==> src/rtl/seg_fade_chaser.sv <==
// seg_fade_chaser: sequence-table LED/segment chaser with per-channel PWM fading trails.
// Ports: clk, reset (sync, active-high); speed[2:0] step rate (7 fastest);
//        dir (wrap direction, 1 = ascending); bounce (ping-pong traversal);
//        pause (freeze stepping, fading continues); seg_out[NUM_CH] PWM drive
//        (active-low when COMMON_ANODE); pos current sequence index;
//        step_pulse one-cycle pulse per position change.
// Build option: define SEG_FADE_LINEAR_EN for linear (bright-1) decay instead of bright>>1.
module seg_fade_chaser #(
    parameter int NUM_CH = 8,
    parameter int BRIGHT_W = 5,
    parameter int SPEED_W = 24,
    parameter int FADE_W = 21,
    parameter int SEQ_LEN = 8,
    parameter logic [4*SEQ_LEN-1:0] SEQ = 32'h5623_4610,
    parameter bit COMMON_ANODE = 1'b1
) (
    input  logic                       clk,
    input  logic                       reset,
    input  logic [2:0]                 speed,
    input  logic                       dir,
    input  logic                       bounce,
    input  logic                       pause,
    output logic [NUM_CH-1:0]          seg_out,
    output logic [$clog2(SEQ_LEN)-1:0] pos,
    output logic                       step_pulse
);
    localparam int PW = $clog2(SEQ_LEN);
    localparam logic [PW-1:0] LAST = PW'(SEQ_LEN - 1);
    typedef enum logic {UP, DOWN} heading_t;
    heading_t head, head_nxt;
    logic [2:0] speed_r;
    logic dir_r, bounce_r, pause_r;
    logic [SPEED_W-1:0] tmr, tmr_nxt, period;
    logic [PW-1:0] pos_nxt;
    logic step, tick;
    logic [FADE_W-1:0] fade_cnt;
    logic [BRIGHT_W-1:0] pwm_cnt;
    logic [NUM_CH-1:0] on;
    logic [3:0] cur_ch;
    // Slower speed codes invert into larger high bits of the period.
    assign period = {~speed_r, {(SPEED_W-3){1'b1}}};
    assign cur_ch = SEQ[{pos, 2'b00} +: 4];
    assign tick = &fade_cnt;
    always_comb begin
        step = !pause_r && (tmr >= period);
        tmr_nxt = pause_r ? tmr : (step ? '0 : tmr + 1'b1);
        pos_nxt = pos;
        head_nxt = head;
        if (step) begin
            if (bounce_r) begin
                // Endpoints turn around without repeating the end position.
                if (head == UP) begin
                    head_nxt = (pos == LAST) ? DOWN : UP;
                    pos_nxt = (pos == LAST) ? LAST - 1'b1 : pos + 1'b1;
                end else begin
                    head_nxt = (pos == '0) ? UP : DOWN;
                    pos_nxt = (pos == '0) ? PW'(1) : pos - 1'b1;
                end
            end else begin
                pos_nxt = dir_r ? ((pos == LAST) ? '0 : pos + 1'b1)
                                : ((pos == '0) ? LAST : pos - 1'b1);
            end
        end
    end
    always_ff @(posedge clk) begin
        if (reset) begin
            speed_r <= '0;
            dir_r <= 1'b0;
            bounce_r <= 1'b0;
            pause_r <= 1'b0;
            tmr <= '0;
            pos <= '0;
            head <= UP;
            step_pulse <= 1'b0;
            fade_cnt <= '0;
            pwm_cnt <= '0;
            seg_out <= {NUM_CH{COMMON_ANODE}};
        end else begin
            speed_r <= speed;
            dir_r <= dir;
            bounce_r <= bounce;
            pause_r <= pause;
            tmr <= tmr_nxt;
            pos <= pos_nxt;
            head <= head_nxt;
            step_pulse <= step;
            fade_cnt <= fade_cnt + 1'b1;
            pwm_cnt <= pwm_cnt + 1'b1;
            seg_out <= COMMON_ANODE ? ~on : on;
        end
    end
    for (genvar i = 0; i < NUM_CH; i++) begin : g_ch
        logic [BRIGHT_W-1:0] bright, decayed;
`ifdef SEG_FADE_LINEAR_EN
        assign decayed = bright - 1'b1;
`else
        assign decayed = bright >> 1;
`endif
        // Nonzero guard keeps zero fully dark when pwm_cnt wraps to 0.
        assign on[i] = (bright != '0) && (bright >= pwm_cnt);
        always_ff @(posedge clk) begin
            if (reset)
                bright <= '0;
            else if (cur_ch == 4'(i))
                bright <= '1;
            else if (tick && bright != '0)
                bright <= decayed;
        end
    end
endmodule

==> config.mk <==
export PLATFORM = ihp-sg13g2
export DESIGN_NAME = seg_fade_chaser
export DESIGN_NICKNAME = d
export VERILOG_FILES = /design/src/rtl/seg_fade_chaser.sv
export SDC_FILE = /design/constraint.sdc
export NUM_CORES = 1
export LEC_CHECK = 0
export BUFFER_PORTS_ARGS = -buffer_cell sg13g2_buf_1
export CORE_MARGIN = 24
export CORE_UTILIZATION = 61
export DETAILED_ROUTE_END_ITERATION = 8
export GPL_ROUTABILITY_DRIVEN = 0
export PLACE_DENSITY = 0.81
export SETUP_SLACK_MARGIN = 0.15
export SLEW_MARGIN = 15
export SYNTH_ARGS = -nofsm -noshare
export SYNTH_HDL_FRONTEND = slang
export SYNTH_SLANG_ARGS = --single-unit
==> constraint.sdc <==
create_clock -name clk -period 1.9 [get_ports clk]
set_input_delay 0.475 -clock clk [delete_from_list [all_inputs] [get_ports clk]]
set_output_delay 0.475 -clock clk [all_outputs]
set_load 0.02 [all_outputs]
== Word level (Yosys, flattened, before mapping) ==
Cells that the tools add are included.

* Magnitude comparators: 9
* Reduce and logical (&&, ||, !) cells: 38
* Shift operators: 1
* Bitwise gates (word level): 2
* Mux-type cells: 27
* Div/mod/pow operators: 0
* $mul: 0
* Equality and inequality tests: 8
* Add/subtract/negate cells: 5

{| class="wikitable"
|+ Operators by type and width
! operator !! number
|-
| 5-bit two-way mux || 16
|-
| 5-bit greater-or-equal comparator || 8
|-
| 5-bit nonzero test || 8
|-
| 32-bit by 6-bit indexed part select with 4-bit output, first input constant || 1
|-
| 24-bit by 1-bit adder with 24-bit output, second input constant || 1
|-
| 24-bit greater-or-equal comparator || 1
|-
| 24-bit two-way mux || 1
|-
| 21-bit by 1-bit adder with 21-bit output, second input constant || 1
|-
| 3-bit two-way mux || 7
|-
| 21-bit AND reduction || 1
|-
| 1-bit logical AND || 17
|-
| 4-bit by 3-bit equality test with 1-bit output, second input constant || 4
|-
| 2-bit nonzero test || 8
|-
| 4-bit by 2-bit equality test with 1-bit output, second input constant || 2
|-
| 8-bit inverter || 1
|-
| 5-bit by 1-bit adder with 5-bit output, second input constant || 1
|-
| 4-bit by 1-bit equality test with 1-bit output, second input constant || 1
|-
| 4-bit zero test || 1
|-
| 3-bit by 1-bit adder with 3-bit output, second input constant || 1
|-
| 3-bit equality test, second input constant || 1
|-
| 3-bit zero test || 1
|-
| 1-bit two-way mux || 3
|-
| 3-bit inverter || 1
|-
| 3-bit by 1-bit subtractor with 3-bit output, second input constant || 1
|-
| other kinds (2) || 2
|}

* Memories: 0
* Bits in latches: 0
* Memory bits (writable): 0
* Bits in read-only memories: 0
* Output and inout port bits: 12
* Word-level logic and storage cells: 109
* Register bits after elaboration: 109
* Input bits: 8

== Logic depth before layout (Yosys ltp) ==
Gate-level depths: netlist (run 1).

* Depth after elaboration: 4
* Gate-level depth with buffers: 9
* Mapped depth without buffers: 6

== Least setup slack after synthesis (run 1) ==
No wires, ideal clock.

* Path kind: reg2reg
* Start: register fade_cnt[1]
* End: register g_ch[1].bright[2]
* Setup slack: 0.288 ns
* Library setup time: 0.126 ns
* Stages on the path, launching flop included: 8
* Data required time: 1.774 ns
* Arrival time: 1.486 ns
* Buffers on the path: 1
* Period minus slack after synthesis: 1.612 ns
* Cells stage by stage: dfrbpq_1 -> and4_1 -> buf_8 -> and4_2 -> nand4_1 -> nor4_2 -> mux2_2 -> a21oi_1

* Word-level cells in the longest chain between the ends: 3

{| class="wikitable"
|+ Ends and longest elaborated chain
! element !! RTL line !! RTL
|-
| start, declared || 36 || <nowiki>logic [FADE_W-1:0] fade_cnt;</nowiki>
|-
| start signal, assigned || 87 || <nowiki>fade_cnt <= fade_cnt + 1'b1;</nowiki>
|-
| 21-bit AND reduction || 43 || <nowiki>assign tick = &fade_cnt;</nowiki>
|-
| 1-bit logical AND || 106 || <nowiki>else if (tick && bright != '0)</nowiki>
|-
| 2-bit nonzero test (no line) || n/a ||
|-
| end signal, assigned || 107 || <nowiki>bright <= decayed;</nowiki>
|-
| end, declared || 93 || <nowiki>logic [BRIGHT_W-1:0] bright, decayed;</nowiki>
|}

No other way between the ends.
A chain may end at the register's enable or synchronous reset.

== Final worst setup path (run 1) ==
* Start: register fade_cnt[2]
* End: register g_ch[4].bright[3]

* Word-level cells in the longest chain between the ends: 3

{| class="wikitable"
|+ Ends and longest elaborated chain
! element !! RTL line
|-
| 21-bit AND reduction || 43
|-
| 1-bit logical AND || 106
|-
| 2-bit nonzero test (no line) || n/a
|-
| end signal, assigned || 107
|-
| end, declared || 93
|}

No other way between the ends.

==> results.sh, run 1 <==
export IMPL_run_status="finished, violations left"
export IMPL_failed_checks="max-fanout violations"
export IMPL_worst_setup_path_start_kind="flip-flop"
export IMPL_cts_buffer_depth=2
export IMPL_worst_setup_path_type="reg2reg"
export IMPL_cts_sinks=112
export IMPL_syn_cell_area_mm2=0.01088
export IMPL_master_cell_of_the_clock_root_buffer="sg13g2_buf_4"
export IMPL_fmax_mhz=608.1
export IMPL_minimum_clock_period_ns=1.644
export IMPL_cts_buffers=17
export IMPL_fin_cells=805
export IMPL_detail_route_antenna_nets=0
export IMPL_die_height_um=181.6
export IMPL_initial_core_utilization_pct=63.46
export IMPL_p_leak_nw=367.0
export IMPL_largest_family_of_logic_cells_by_synthesized_area="simple AND/OR/NAND/NOR gates"
export IMPL_grt_ovfl_total=0
export IMPL_synthesized_area_divided_by_synthesized_cell_count_um2=16.59
export IMPL_worst_hold_slack_ns=0.2782
export IMPL_maxSlewHeadroom_pct=85.93
export IMPL_area_growth_synth_to_final_pct=12.40
export IMPL_detailedRoute_firstIterationViolations=343
export IMPL_post_place_cells=785
export IMPL_detailroute_via_count=4648
export IMPL_fp_row_count=34
export IMPL_synthesized_netlist_cell_count=656
export IMPL_fin_area_mm2=0.01223
export IMPL_timing_worst_slew_pin_value_ns=0.3527
export IMPL_h_tree_lvl_count=4
export IMPL_dominantRegCellSynth="sg13g2_dfrbpq_1"
export IMPL_core_region_area_mm2=0.01715
export IMPL_setup_viol=0
export IMPL_regToRegSetupSlack_ns=0.26
export IMPL_skew_ns=0.005936
export IMPL_crit_path_end_kind="flip-flop"
export IMPL_power_ir_vdd_worst_mv=6.029
export IMPL_crit_arrival_ns=1.85
export IMPL_mostFrequentLayoutCells="sg13g2_tiehi (112), sg13g2_dfrbpq_1 (111), sg13g2_nor2_1 (72), sg13g2_buf_1 (57), sg13g2_a21oi_1 (56)"
export IMPL_worst_path_fanout_max=8
export IMPL_design_die_area_mm2=0.03297
export IMPL_finalNetCount=815
export IMPL_number_of_unique_standard_cell_types_used_by_synthesis=33
export IMPL_dp_final_hpwl_mm=12.61
export IMPL_multi_input_comb_area_mm2=0.004895
export IMPL_tritoncts="done"
export IMPL_final_max_slew_viol_count=0
export IMPL_detail_route_wirelength_mm=16.72
export IMPL_boundaryPins=20
export IMPL_route_detailed_vias_per_inst=5.774
export IMPL_initial_antenna_violation_count=0
export IMPL_place_ws_ns=0.1861
export IMPL_worst_skew_pair_late_latency_ns=0.34
export IMPL_rsz0062_at_grt="false"
export IMPL_critical_path_cell_chain="and4_2, and4_2, nand4_1, nor4_2, buf_2, buf_8, buf_4, a21oi_2, a21oi_1"
export IMPL_most_common_library_cell_in_the_layout_ignoring_fill_and_taps="sg13g2_tiehi"
export IMPL_setup_ws_ns=0.2555
export IMPL_power_density_mw_per_mm2=371.2
export IMPL_maximum_number_of_pins_on_one_net_before_global_route_repair=17
export IMPL_grt_pass1_vias=4667
export IMPL_maxCapViolations=0
export IMPL_parity_gate_share_of_the_synthesized_area_counting_xor_and_xnor_cells_pct=6.402
export IMPL_avgRoutedWirePerCell_um=20.77
export IMPL_yosys_warnings=1
export IMPL_cpMaxStageDelayCell="sg13g2_and4_2"
export IMPL_crit_path_frequent_cell="sg13g2_and4_2"
export IMPL_portBuffers=19
export IMPL_postLayoutCoreUtil_pct=71.33
export IMPL_tap_cell_count=0
export IMPL_synth_yosys_seq_area_share_pct=50.42
export IMPL_fin_crit_sh_pct=86.55
export IMPL_cp_slowest_stage_delay_ns=0.23
export IMPL_metal4WireLength_um=425
export IMPL_yosys_area_share_simple_pct=22.97
export IMPL_cp_required_ns=2.11
export IMPL_metal3_length_mm=6.194
export IMPL_sequential_cell_area_mm2=0.005489
export IMPL_fanout_violations=1
export IMPL_layout_drive_gt1_share_pct=8.571
export IMPL_hp_class="reg2reg"
export IMPL_total_global_route_track_usage_pct=7.042
export IMPL_drtPass1Iterations=4
export IMPL_aggregate_negative_setup_slack_ns=0
export IMPL_antenna_diode_count=0
export IMPL_synth_compound_gate_area_share_pct=15.02
export IMPL_total_power_mw=4.541
export IMPL_synthMuxAreaShare_pct=0.3501
export IMPL_cts_clk_slew_worst_paths_ns=0.04
export IMPL_timing_hold_violations_final=0
export IMPL_die_width_um=181.6
export IMPL_nFillCells=776
export IMPL_yosys_register_bits=112
export IMPL_dpl_cell_area_mm2=0.01176
export IMPL_routedLengthmetal2_mm=10.10
export IMPL_top_signal_layer_used="Metal4"
export IMPL_grt_pass1_wl_mm=28.27
export IMPL_dr_drc_count=0
==> report_power, final <==
| group | internal [mW] | switching [mW] |
|---|---|---|
| Clock | 0.636 | 0.531 |
| Combinational | 0.0588 | 0.101 |
| Sequential | 3.19 | 0.0228 |
| Total | 3.89 | 0.655 |
==> kinds of logic after synthesis <==
kind of cell,Yosys count
flip-flops,112
AND/OR/NAND/NOR,280
AO/OA/AOI/OAI,149
other,1
buffers and inverters,64
multiplexers,2
XOR/XNOR,48
==> final timing paths <==
| kind | startpoint | endpoint | cells after the start |
|---|---|---|---|
| max reg2reg | fade_cnt[2]$_SDFF_PP0_ | g_ch[4].bright[3]$_SDFFE_PP0P_ | 9 |
| min | fade_cnt[0]$_SDFF_PP0_ | fade_cnt[0]$_SDFF_PP0_ | 1 |
| min reg2reg | fade_cnt[0]$_SDFF_PP0_ | fade_cnt[0]$_SDFF_PP0_ | 1 |
| max | fade_cnt[2]$_SDFF_PP0_ | g_ch[4].bright[3]$_SDFFE_PP0P_ | 9 |
==> cell usage after synthesis, drive strengths merged (18+ instances only) <==
cell type  count  area share (%)
nor2          72             4.8
nand3         18             1.5
xor2          25             3.3
dfrbpq       112              50
nor2b         46             3.8
nand2         35             2.3
buf           45             3.8
xnor2         23             3.1
o21ai         33             2.8
a21oi         90             9.2
inv           19            0.95
nand2b        40             3.3
==> flip-flops by register name (all words and copies together) (netlist names) <==
| name | flops |
|---|---|
| g_ch.bright | 40 |
| tmr | 24 |
| fade_cnt | 21 |
| seg_out | 8 |
| pwm_cnt | 5 |
| cur_ch | 3 |
| pos | 3 |
| speed_r | 3 |
| bounce_r | 1 |
| dir_r | 1 |
| head | 1 |
| pause_r | 1 |
| step_pulse | 1 |
==> critical path, delay by kind of cell, from the launching register on <==
family                 cells  cell delay, ns
AO/OA/AOI/OAI              2            0.17
flip-flops                 1            0.20
buffers and inverters      3            0.33
AND/OR/NAND/NOR            4            0.81
==> layer usage <==
layer / track usage (%) / up-vias
Metal5: 0 / -
Metal4: 0.04032 / 0
Metal3: 9.417 / 83
Metal2: 19.93 / 2068
Metal1: - / 2497
==> what timing repair did <==
action | CTS | global route
setup buffers | 0 | 3
endpoints found under the hold margin | 0 | 0
resized for setup | 0 | 11
hold buffers | 0 | 0
setup endpoints to repair | 0 | 52
==> area by class of cell <==
type                       count  share of cell area [%]
tie                          112                   6.645
inverter                      19                  0.8454
sequential                   112                   44.87
clock buffer                  17                   3.204
timing repair buffer          66                   4.420
multi-input combinational    479                   40.02
Note: power is estimated with default switching activity, not from simulation.
==> run 2: changes to the inputs <==
--- a/config.mk
+++ b/config.mk
@@ -5,12 +5,13 @@
 export SDC_FILE = /design/constraint.sdc
 export NUM_CORES = 1
 export LEC_CHECK = 0
+export ABC_AREA = 1
 export BUFFER_PORTS_ARGS = -buffer_cell sg13g2_buf_1
 export CORE_MARGIN = 24
 export CORE_UTILIZATION = 61
 export DETAILED_ROUTE_END_ITERATION = 8
 export GPL_ROUTABILITY_DRIVEN = 0
-export PLACE_DENSITY = 0.81
+export PLACE_DENSITY = 0.82
 export SETUP_SLACK_MARGIN = 0.15
 export SLEW_MARGIN = 15
 export SYNTH_ARGS = -nofsm -noshare
==> run 2 against run 1 <==
The flow finishes with violations (max-fanout violations, negative setup slack). Core utilization up 14 points. Register-to-register slack worse by 0.57 ns. Via count grew 36%. Design area grew 13%. Worst hold slack worse by 0.0048 ns. Critical path depth is 16 higher. Clock power is 13% higher. Count of clock-buffer cells in the layout rose by 14. Clock skew up 0.0050 ns. First-iteration DRC count rose by 80%. Wire length up 55%. Die area shrank 3.4%. Critical path type unchanged.
==> results.sh, run 2 <==
export IMPL_run_status="finished, violations left"
export IMPL_failed_checks="max-fanout violations, negative setup slack"
export IMPL_synth_cells_most_frequent="sg13g2_dfrbpq_1 (112), sg13g2_inv_1 (105), sg13g2_nor2_1 (102)"
export IMPL_cts_buffers=17
export IMPL_crit_arrival_ns=2.44
export IMPL_detailedRoute_firstIterationViolations=618
export IMPL_regToRegSetupSlack_ns=-0.32
export IMPL_detailroute_via_count=6337
export IMPL_most_common_library_cell_in_the_layout_ignoring_fill_and_taps="sg13g2_buf_1"
export IMPL_cp_required_ns=2.13
export IMPL_power_internal_mw=3.971
export IMPL_worst_skew_pair_late_latency_ns=0.34
export IMPL_p_leak_nw=254.7
export IMPL_setup_viol=64
export IMPL_fanout_violations=1
export IMPL_detail_route_antenna_nets=0
export IMPL_timing_worst_slew_pin_value_ns=0.5380
export IMPL_fin_cells=1029
export IMPL_rr_startpoint="tmr[1]$_SDFFE_PP0N_"
export IMPL_final_max_slew_viol_count=0
export IMPL_cts_clk_slew_worst_paths_ns=0.04
export IMPL_tritoncts="done"
export IMPL_rsz0062_at_grt="true"
export IMPL_setup_ws_ns=-0.3157
export IMPL_finalNetCount=1025
export IMPL_skew_ns=0.01094
export IMPL_largest_reg_flops=40
export IMPL_total_global_route_track_usage_pct=9.528
export IMPL_worst_setup_path_type="reg2reg"
export IMPL_grt_pass1_wl_mm=35.16
export IMPL_p_switching_uw=747.3
export IMPL_fmax_mhz=451.3
export IMPL_maxCapViolations=0
export IMPL_mostFrequentLayoutCells="sg13g2_buf_1 (167), sg13g2_tiehi (112), sg13g2_dfrbpq_1 (107), sg13g2_inv_1 (95), sg13g2_nor2_1 (82)"
export IMPL_core_region_area_mm2=0.01623
export IMPL_synth_top_cells_by_area="sg13g2_dfrbpq_1 (53%), sg13g2_nor2_1 (7.1%), sg13g2_nand2_1 (6.0%)"
export IMPL_power_density_mw_per_mm2=340.1
export IMPL_maxSlewHeadroom_pct=78.54
export IMPL_power_sequential_fraction_pct=68.0
export IMPL_synthesized_netlist_cell_count=706
export IMPL_grt_ovfl_total=0
export IMPL_top_count_cell_post_synth="sg13g2_dfrbpq_1"
export IMPL_detail_route_wirelength_mm=25.88
export IMPL_hold_path_endpoint="speed_r[0]$_SDFF_PP0_"
export IMPL_register_containing_the_most_flip_flops_in_the_final_layout="g_ch.bright"
export IMPL_synth_yosys_seq_area_share_pct=52.83
export IMPL_rr_endpoint="tmr[3]$_SDFFE_PP0N_"
export IMPL_route_detailed_vias_per_inst=6.158
export IMPL_synthesized_area_divided_by_synthesized_cell_count_um2=14.71
export IMPL_pwr_share_comb_pct=4.0
export IMPL_grt_pass1_vias=5650
export IMPL_cts_buffer_depth=2
export IMPL_portBuffers=19
export IMPL_worst_hold_slack_ns=0.2734
export IMPL_dr_drc_count=0
export IMPL_antenna_diode_count=0
export IMPL_sw_frac_of_total_pct=15.84
export IMPL_yosysTopAreaCell="sg13g2_dfrbpq_1"
export IMPL_instance_count_along_the_most_critical_hold_path=2
export IMPL_min_delay_start="speed[0]"
export IMPL_fin_crit_sh_pct=116.6
export IMPL_die_width_um=178.5
export IMPL_initial_core_utilization_pct=64.01
export IMPL_share_clk_of_total_power_pct=28.0
export IMPL_length_in_cells_of_the_worst_reg_to_reg_path=25
export IMPL_maximum_number_of_pins_on_one_net_before_global_route_repair=17
export IMPL_tap_cell_count=0
export IMPL_number_of_unique_standard_cell_types_used_by_synthesis=29
export IMPL_initial_antenna_violation_count=0
export IMPL_reg_top3="g_ch.bright: 40 flops, tmr: 24 flops, fade_cnt: 21 flops"
export IMPL_die_height_um=178.5
export IMPL_parity_gate_share_of_the_synthesized_area_counting_xor_and_xnor_cells_pct=0.9784
export IMPL_largest_family_of_logic_cells_by_synthesized_area="simple AND/OR/NAND/NOR gates"
export IMPL_hp_class="in2reg"
export IMPL_worst_path_fanout_max=2
export IMPL_yosys_register_bits=112
export IMPL_syn_cell_area_mm2=0.01039
export IMPL_power_ir_vdd_worst_mv=11.85
export IMPL_avgRoutedWirePerCell_um=25.15
export IMPL_yosys_warnings=1
export IMPL_fp_row_count=33
export IMPL_dominantRegCellSynth="sg13g2_dfrbpq_1"
export IMPL_dp_final_hpwl_mm=13.09
export IMPL_layout_drive_gt1_share_pct=19.14
export IMPL_cts_sinks=112
export IMPL_timing_hold_violations_final=0
export IMPL_synthMuxAreaShare_pct=0
export IMPL_design_die_area_mm2=0.03186
export IMPL_yosys_area_share_simple_pct=27.80
export IMPL_yosysTopAreaCellShare_pct=52.83
export IMPL_minimum_clock_period_ns=2.216
export IMPL_post_place_cells=863
export IMPL_master_cell_of_the_clock_root_buffer="sg13g2_buf_4"
export IMPL_aggregate_negative_setup_slack_ns=-6.319
export IMPL_worst_setup_path_start_kind="flip-flop"
export IMPL_synth_compound_gate_area_share_pct=10.42
export IMPL_area_growth_synth_to_final_pct=33.60
export IMPL_boundaryPins=20
export IMPL_crit_path_end_kind="flip-flop"
export IMPL_total_power_mw=4.719
export IMPL_h_tree_lvl_count=4
export IMPL_drtPass1Iterations=5
==> run 2: per-stage QoR <==
step           area, µm²  setup slack, ns  utilization [%]
3_3_place_gp       11540         -0.01235            71.14
5_1_grt            13870          -0.3977            85.51
4_1_cts            12890          0.02042            79.47
3_5_place_dp       11540          -0.1173            71.14
2_1_floorplan      11270          -0.1331                -
6_report           13870          -0.3157            85.51
==> run 2: timing repair <==
item,4_1_cts,5_1_grt
endpoints found under the setup margin,68,74
setup buffers,101,34
pin swaps,20,51
hold buffers,0,0
resized for setup,31,141
hold endpoints to repair,0,0
==> run 2: worst max-delay path, stage by stage (launching register included) <==
cell             delay [ns]
sg13g2_dfrbpq_2        0.20
sg13g2_nand2_2         0.06
sg13g2_inv_2           0.04
sg13g2_nand2_2         0.07
sg13g2_buf_1           0.08
sg13g2_buf_1           0.06
sg13g2_buf_1           0.07
sg13g2_buf_1           0.07
sg13g2_buf_1           0.07
sg13g2_buf_1           0.07
sg13g2_buf_2           0.08
sg13g2_buf_2           0.08
sg13g2_buf_2           0.08
sg13g2_buf_1           0.07
sg13g2_buf_1           0.06
sg13g2_buf_1           0.07
sg13g2_buf_1           0.07
sg13g2_buf_1           0.07
sg13g2_buf_1           0.08
sg13g2_buf_1           0.07
sg13g2_buf_1           0.08
sg13g2_buf_1           0.09
sg13g2_buf_1           0.07
sg13g2_buf_1           0.07
sg13g2_o21ai_1         0.13
sg13g2_and3_1          0.15
==> run 2: power by group through the flow <==
| stage | logic [mW] | registers, mW | clock network, mW |
|---|---|---|---|
| 2_1_floorplan | 0.105 | 3.24 | 0 |
| 3_3_place_gp | 0.131 | 3.24 | 0 |
| 3_5_place_dp | 0.137 | 3.24 | 0 |
| 4_1_cts | 0.152 | 3.20 | 1.31 |
| 5_1_grt | 0.209 | 3.20 | 1.41 |
| 6_report | 0.190 | 3.21 | 1.32 |
==> run 2: cell families after synthesis <==
logic type	count (synthesis)
AND/OR/NAND/NOR	345
XOR/XNOR	7
other	1
AO/OA/AOI/OAI	110
buffers and inverters	131
flip-flops	112
==> run 2: routing by layer <==
layer | up-vias | global-route usage [%] | wire length (µm)
Metal1 | 2912 | - | -
Metal2 | 2849 | 25.79 | 12700
Metal3 | 568 | 12.27 | 9305
Metal4 | 8 | 1.870 | 3852
Metal5 | - | 0 | 17
==> run 2: cell type report <==
class                           instances  area, µm²
Clock buffer                           31      493.5
Fill cell                             532       2351
Inverter                              108      636.9
Multi-Input combinational cell        462       4521
Sequential cell                       112       5496
Tie cell                              112      812.9
Timing Repair Buffer                  204       1914
==> run 2: worst max path at each step <==
stage	start	endpoint	slack (ns)
after floorplan	fade_cnt[2]$_SDFF_PP0_	g_ch[6].bright[2]$_SDFFE_PP0P_	-0.13
after global placement	tmr[11]$_SDFFE_PP0N_	tmr[19]$_SDFFE_PP0N_	-0.01
after detailed placement	tmr[1]$_SDFFE_PP0N_	tmr[23]$_SDFFE_PP0N_	-0.12
after CTS	fade_cnt[2]$_SDFF_PP0_	g_ch[2].bright[3]$_SDFFE_PP0P_	0.02
after global routing	tmr[1]$_SDFFE_PP0N_	tmr[3]$_SDFFE_PP0N_	-0.40
final	tmr[1]$_SDFFE_PP0N_	tmr[3]$_SDFFE_PP0N_	-0.32
==> run 3: changes to the inputs <==
--- a/config.mk
+++ b/config.mk
@@ -7,11 +7,12 @@
 export LEC_CHECK = 0
 export ABC_AREA = 1
 export BUFFER_PORTS_ARGS = -buffer_cell sg13g2_buf_1
+export CAP_MARGIN = 10
 export CORE_MARGIN = 24
-export CORE_UTILIZATION = 61
+export CORE_UTILIZATION = 66
 export DETAILED_ROUTE_END_ITERATION = 8
 export GPL_ROUTABILITY_DRIVEN = 0
-export PLACE_DENSITY = 0.82
+export PLACE_DENSITY = 0.88
 export SETUP_SLACK_MARGIN = 0.15
 export SLEW_MARGIN = 15
 export SYNTH_ARGS = -nofsm -noshare
==> constraint.sdc (replaced) <==
create_clock -name clk -period 2.75 [get_ports clk]
set_input_delay 0.6875 -clock clk [delete_from_list [all_inputs] [get_ports clk]]
set_output_delay 0.6875 -clock clk [all_outputs]
set_load 0.02 [all_outputs]
==> run 3 against run 2 <==
Sequential power decreased by 31%. Clock skew grew 0.0015 ns. First-iteration DRC count fell by 38%. The run ends with max-fanout violations unresolved. Power decreased by 34%. Wire length shrank 37%. Worst setup slack improved by 0.65 ns. Non-clock buffer count down 152. Die area is 5.6% lower. Register-to-register slack better by 0.65 ns. Critical path depth decreased by 10. Sequential cell count unchanged. Sequential share of layout area up 7.1 points.
==> results.sh, run 3 (synthesis gave the netlist of run 2 again) <==
export IMPL_failed_checks="max-fanout violations"
export IMPL_power_sequential_fraction_pct=71.2
export IMPL_skew_ns=0.01244
export IMPL_h_tree_lvl_count=4
export IMPL_worst_hold_slack_ns=0.2749
export IMPL_pwr_share_comb_pct=3.1
export IMPL_detailroute_via_count=4949
export IMPL_share_clk_of_total_power_pct=25.7
export IMPL_maxCapViolations=0
export IMPL_drtPass1Iterations=5
export IMPL_total_power_mw=3.110
export IMPL_cts_buffers=17
export IMPL_aggregate_negative_setup_slack_ns=0
export IMPL_dr_drc_count=0
export IMPL_tap_cell_count=0
export IMPL_die_width_um=173.4
export IMPL_layout_drive_gt1_share_pct=4.867
export IMPL_fmax_mhz=414.2
export IMPL_minimum_clock_period_ns=2.414
export IMPL_total_global_route_track_usage_pct=7.641
export IMPL_detailedRoute_firstIterationViolations=386
export IMPL_design_die_area_mm2=0.03008
export IMPL_die_height_um=173.4
export IMPL_ctsHoldBuffers=0
export IMPL_nFillCells=629
export IMPL_hp_class="reg2reg"
export IMPL_fin_area_mm2=0.01175
export IMPL_initial_core_utilization_pct=68.53
export IMPL_core_region_area_mm2=0.01515
export IMPL_postLayoutCoreUtil_pct=77.51
export IMPL_detail_route_wirelength_mm=16.41
export IMPL_place_ws_ns=0.3334
export IMPL_register_containing_the_most_flip_flops_in_the_final_layout="g_ch.bright"
export IMPL_master_cell_of_the_clock_root_buffer="sg13g2_buf_4"
export IMPL_initial_antenna_violation_count=0
export IMPL_maximum_number_of_pins_on_one_net_before_global_route_repair=17
export IMPL_boundaryPins=20
export IMPL_fin_crit_sh_pct=87.79
export IMPL_tritoncts="done"
export IMPL_grt_ovfl_total=0
export IMPL_reg_top3="g_ch.bright: 40 flops, tmr: 24 flops, fade_cnt: 21 flops"
export IMPL_worst_setup_path_type="reg2reg"
export IMPL_power_density_mw_per_mm2=264.7
export IMPL_portBuffers=19
export IMPL_worst_path_fanout_max=6
export IMPL_fin_cells=863
export IMPL_detail_route_antenna_nets=0
export IMPL_timing_worst_slew_pin_value_ns=0.4571
export IMPL_grt_pass1_wl_mm=28.22
export IMPL_rsz0062_at_grt="false"
export IMPL_route_detailed_vias_per_inst=5.735
export IMPL_fanout_violations=1
export IMPL_final_max_slew_viol_count=0
export IMPL_worst_setup_path_start_kind="flip-flop"
export IMPL_area_growth_synth_to_final_pct=13.10
export IMPL_p_switching_uw=437.3
export IMPL_cts_sinks=112
export IMPL_mostFrequentLayoutCells="sg13g2_dfrbpq_1 (112), sg13g2_tiehi (112), sg13g2_inv_1 (105), sg13g2_nor2_1 (102), sg13g2_nand2_1 (86)"
export IMPL_cts_buffer_depth=2
export IMPL_finalNetCount=873
export IMPL_dp_final_hpwl_mm=12.52
export IMPL_maxSlewHeadroom_pct=81.77
export IMPL_post_place_cells=841
export IMPL_crit_arrival_ns=2.64
export IMPL_cts_clk_slew_worst_paths_ns=0.04
export IMPL_fp_row_count=32
export IMPL_cp_required_ns=2.97
export IMPL_timing_hold_violations_final=0
export IMPL_sw_frac_of_total_pct=14.06
export IMPL_grt_pass1_vias=4925
export IMPL_metal3_length_mm=6.740
export IMPL_worst_skew_pair_late_latency_ns=0.34
export IMPL_power_ir_vdd_worst_mv=4.974
export IMPL_p_leak_nw=277.0
export IMPL_antenna_diode_count=0
export IMPL_avgRoutedWirePerCell_um=19.02
export IMPL_power_internal_mw=2.672
export IMPL_largest_reg_flops=40
export IMPL_setup_ws_ns=0.3357
export IMPL_routedLengthmetal2_mm=8.696
export IMPL_setup_viol=0
export IMPL_crit_path_end_kind="flip-flop"
export IMPL_run_status="finished, violations left"
export IMPL_dpl_cell_area_mm2=0.01132
export IMPL_metal4WireLength_um=954
run 3: changes by cell type in the layout (fill, tap and decap cells not counted), sizes merged:
| cell | change |
|---|---|
| buf | -166 |
run 3: path summary, 6_finish.rpt:
kind	from	endpoint	slack (ns)	depth (start not counted)
worst max register to register	fade_cnt[2]$_SDFF_PP0_	g_ch[0].bright[0]$_SDFFE_PP0P_	0.34	15
worst max-delay path	fade_cnt[2]$_SDFF_PP0_	g_ch[0].bright[0]$_SDFFE_PP0P_	0.34	15
worst min register to register	fade_cnt[0]$_SDFF_PP0_	fade_cnt[0]$_SDFF_PP0_	0.27	1
worst min-delay path	fade_cnt[0]$_SDFF_PP0_	fade_cnt[0]$_SDFF_PP0_	0.27	1
run 3: layout make-up:
type / count / area (µm²) / area share (%)
clock buffers: 17 / 391.9 / 3.336
inverters: 108 / 604.2 / 5.144
multi-input cells: 462 / 4072 / 34.66
flip-flops and latches: 112 / 5487 / 46.71
tie cells: 112 / 812.9 / 6.920
repair buffers: 52 / 379.2 / 3.228
run 3: routing by layer:
layer	up-vias	share of wire [%]	GRT usage, %
Metal1	2597	-	-
Metal2	2159	53	20.08
Metal3	189	41	11.24
Metal4	4	5.8	0.2625
Metal5	-	0.14	0
run 3: power groups by stage:
stage / sequential [mW] / combinational (mW) / clock [mW]
4_1_cts: 2.21 / 0.0913 / 0.818
6_report: 2.21 / 0.0955 / 0.800
5_1_grt: 2.21 / 0.110 / 0.870
2_1_floorplan: 2.23 / 0.0722 / 0
3_3_place_gp: 2.24 / 0.0869 / 0
3_5_place_dp: 2.24 / 0.0905 / 0
run 3: timing repair:
item,CTS,global route
setup buffers,0,5
resized for setup,0,0
endpoints found under the setup margin,0,19
run 3: critical path, cell delays in order (launching register included):
cell and delay [ns]:
sg13g2_dfrbpq_1 0.24, sg13g2_inv_8 0.04, sg13g2_nor3_2 0.14, sg13g2_nand4_1 0.20, sg13g2_nor3_2 0.15, sg13g2_nand4_1 0.22, sg13g2_nor3_2 0.15, sg13g2_nand3_1 0.14
sg13g2_nor3_2 0.13, sg13g2_nand3_1 0.17, sg13g2_buf_1 0.10, sg13g2_inv_1 0.06, sg13g2_nand2_1 0.18, sg13g2_buf_1 0.17, sg13g2_a21oi_1 0.11, sg13g2_a21oi_1 0.08
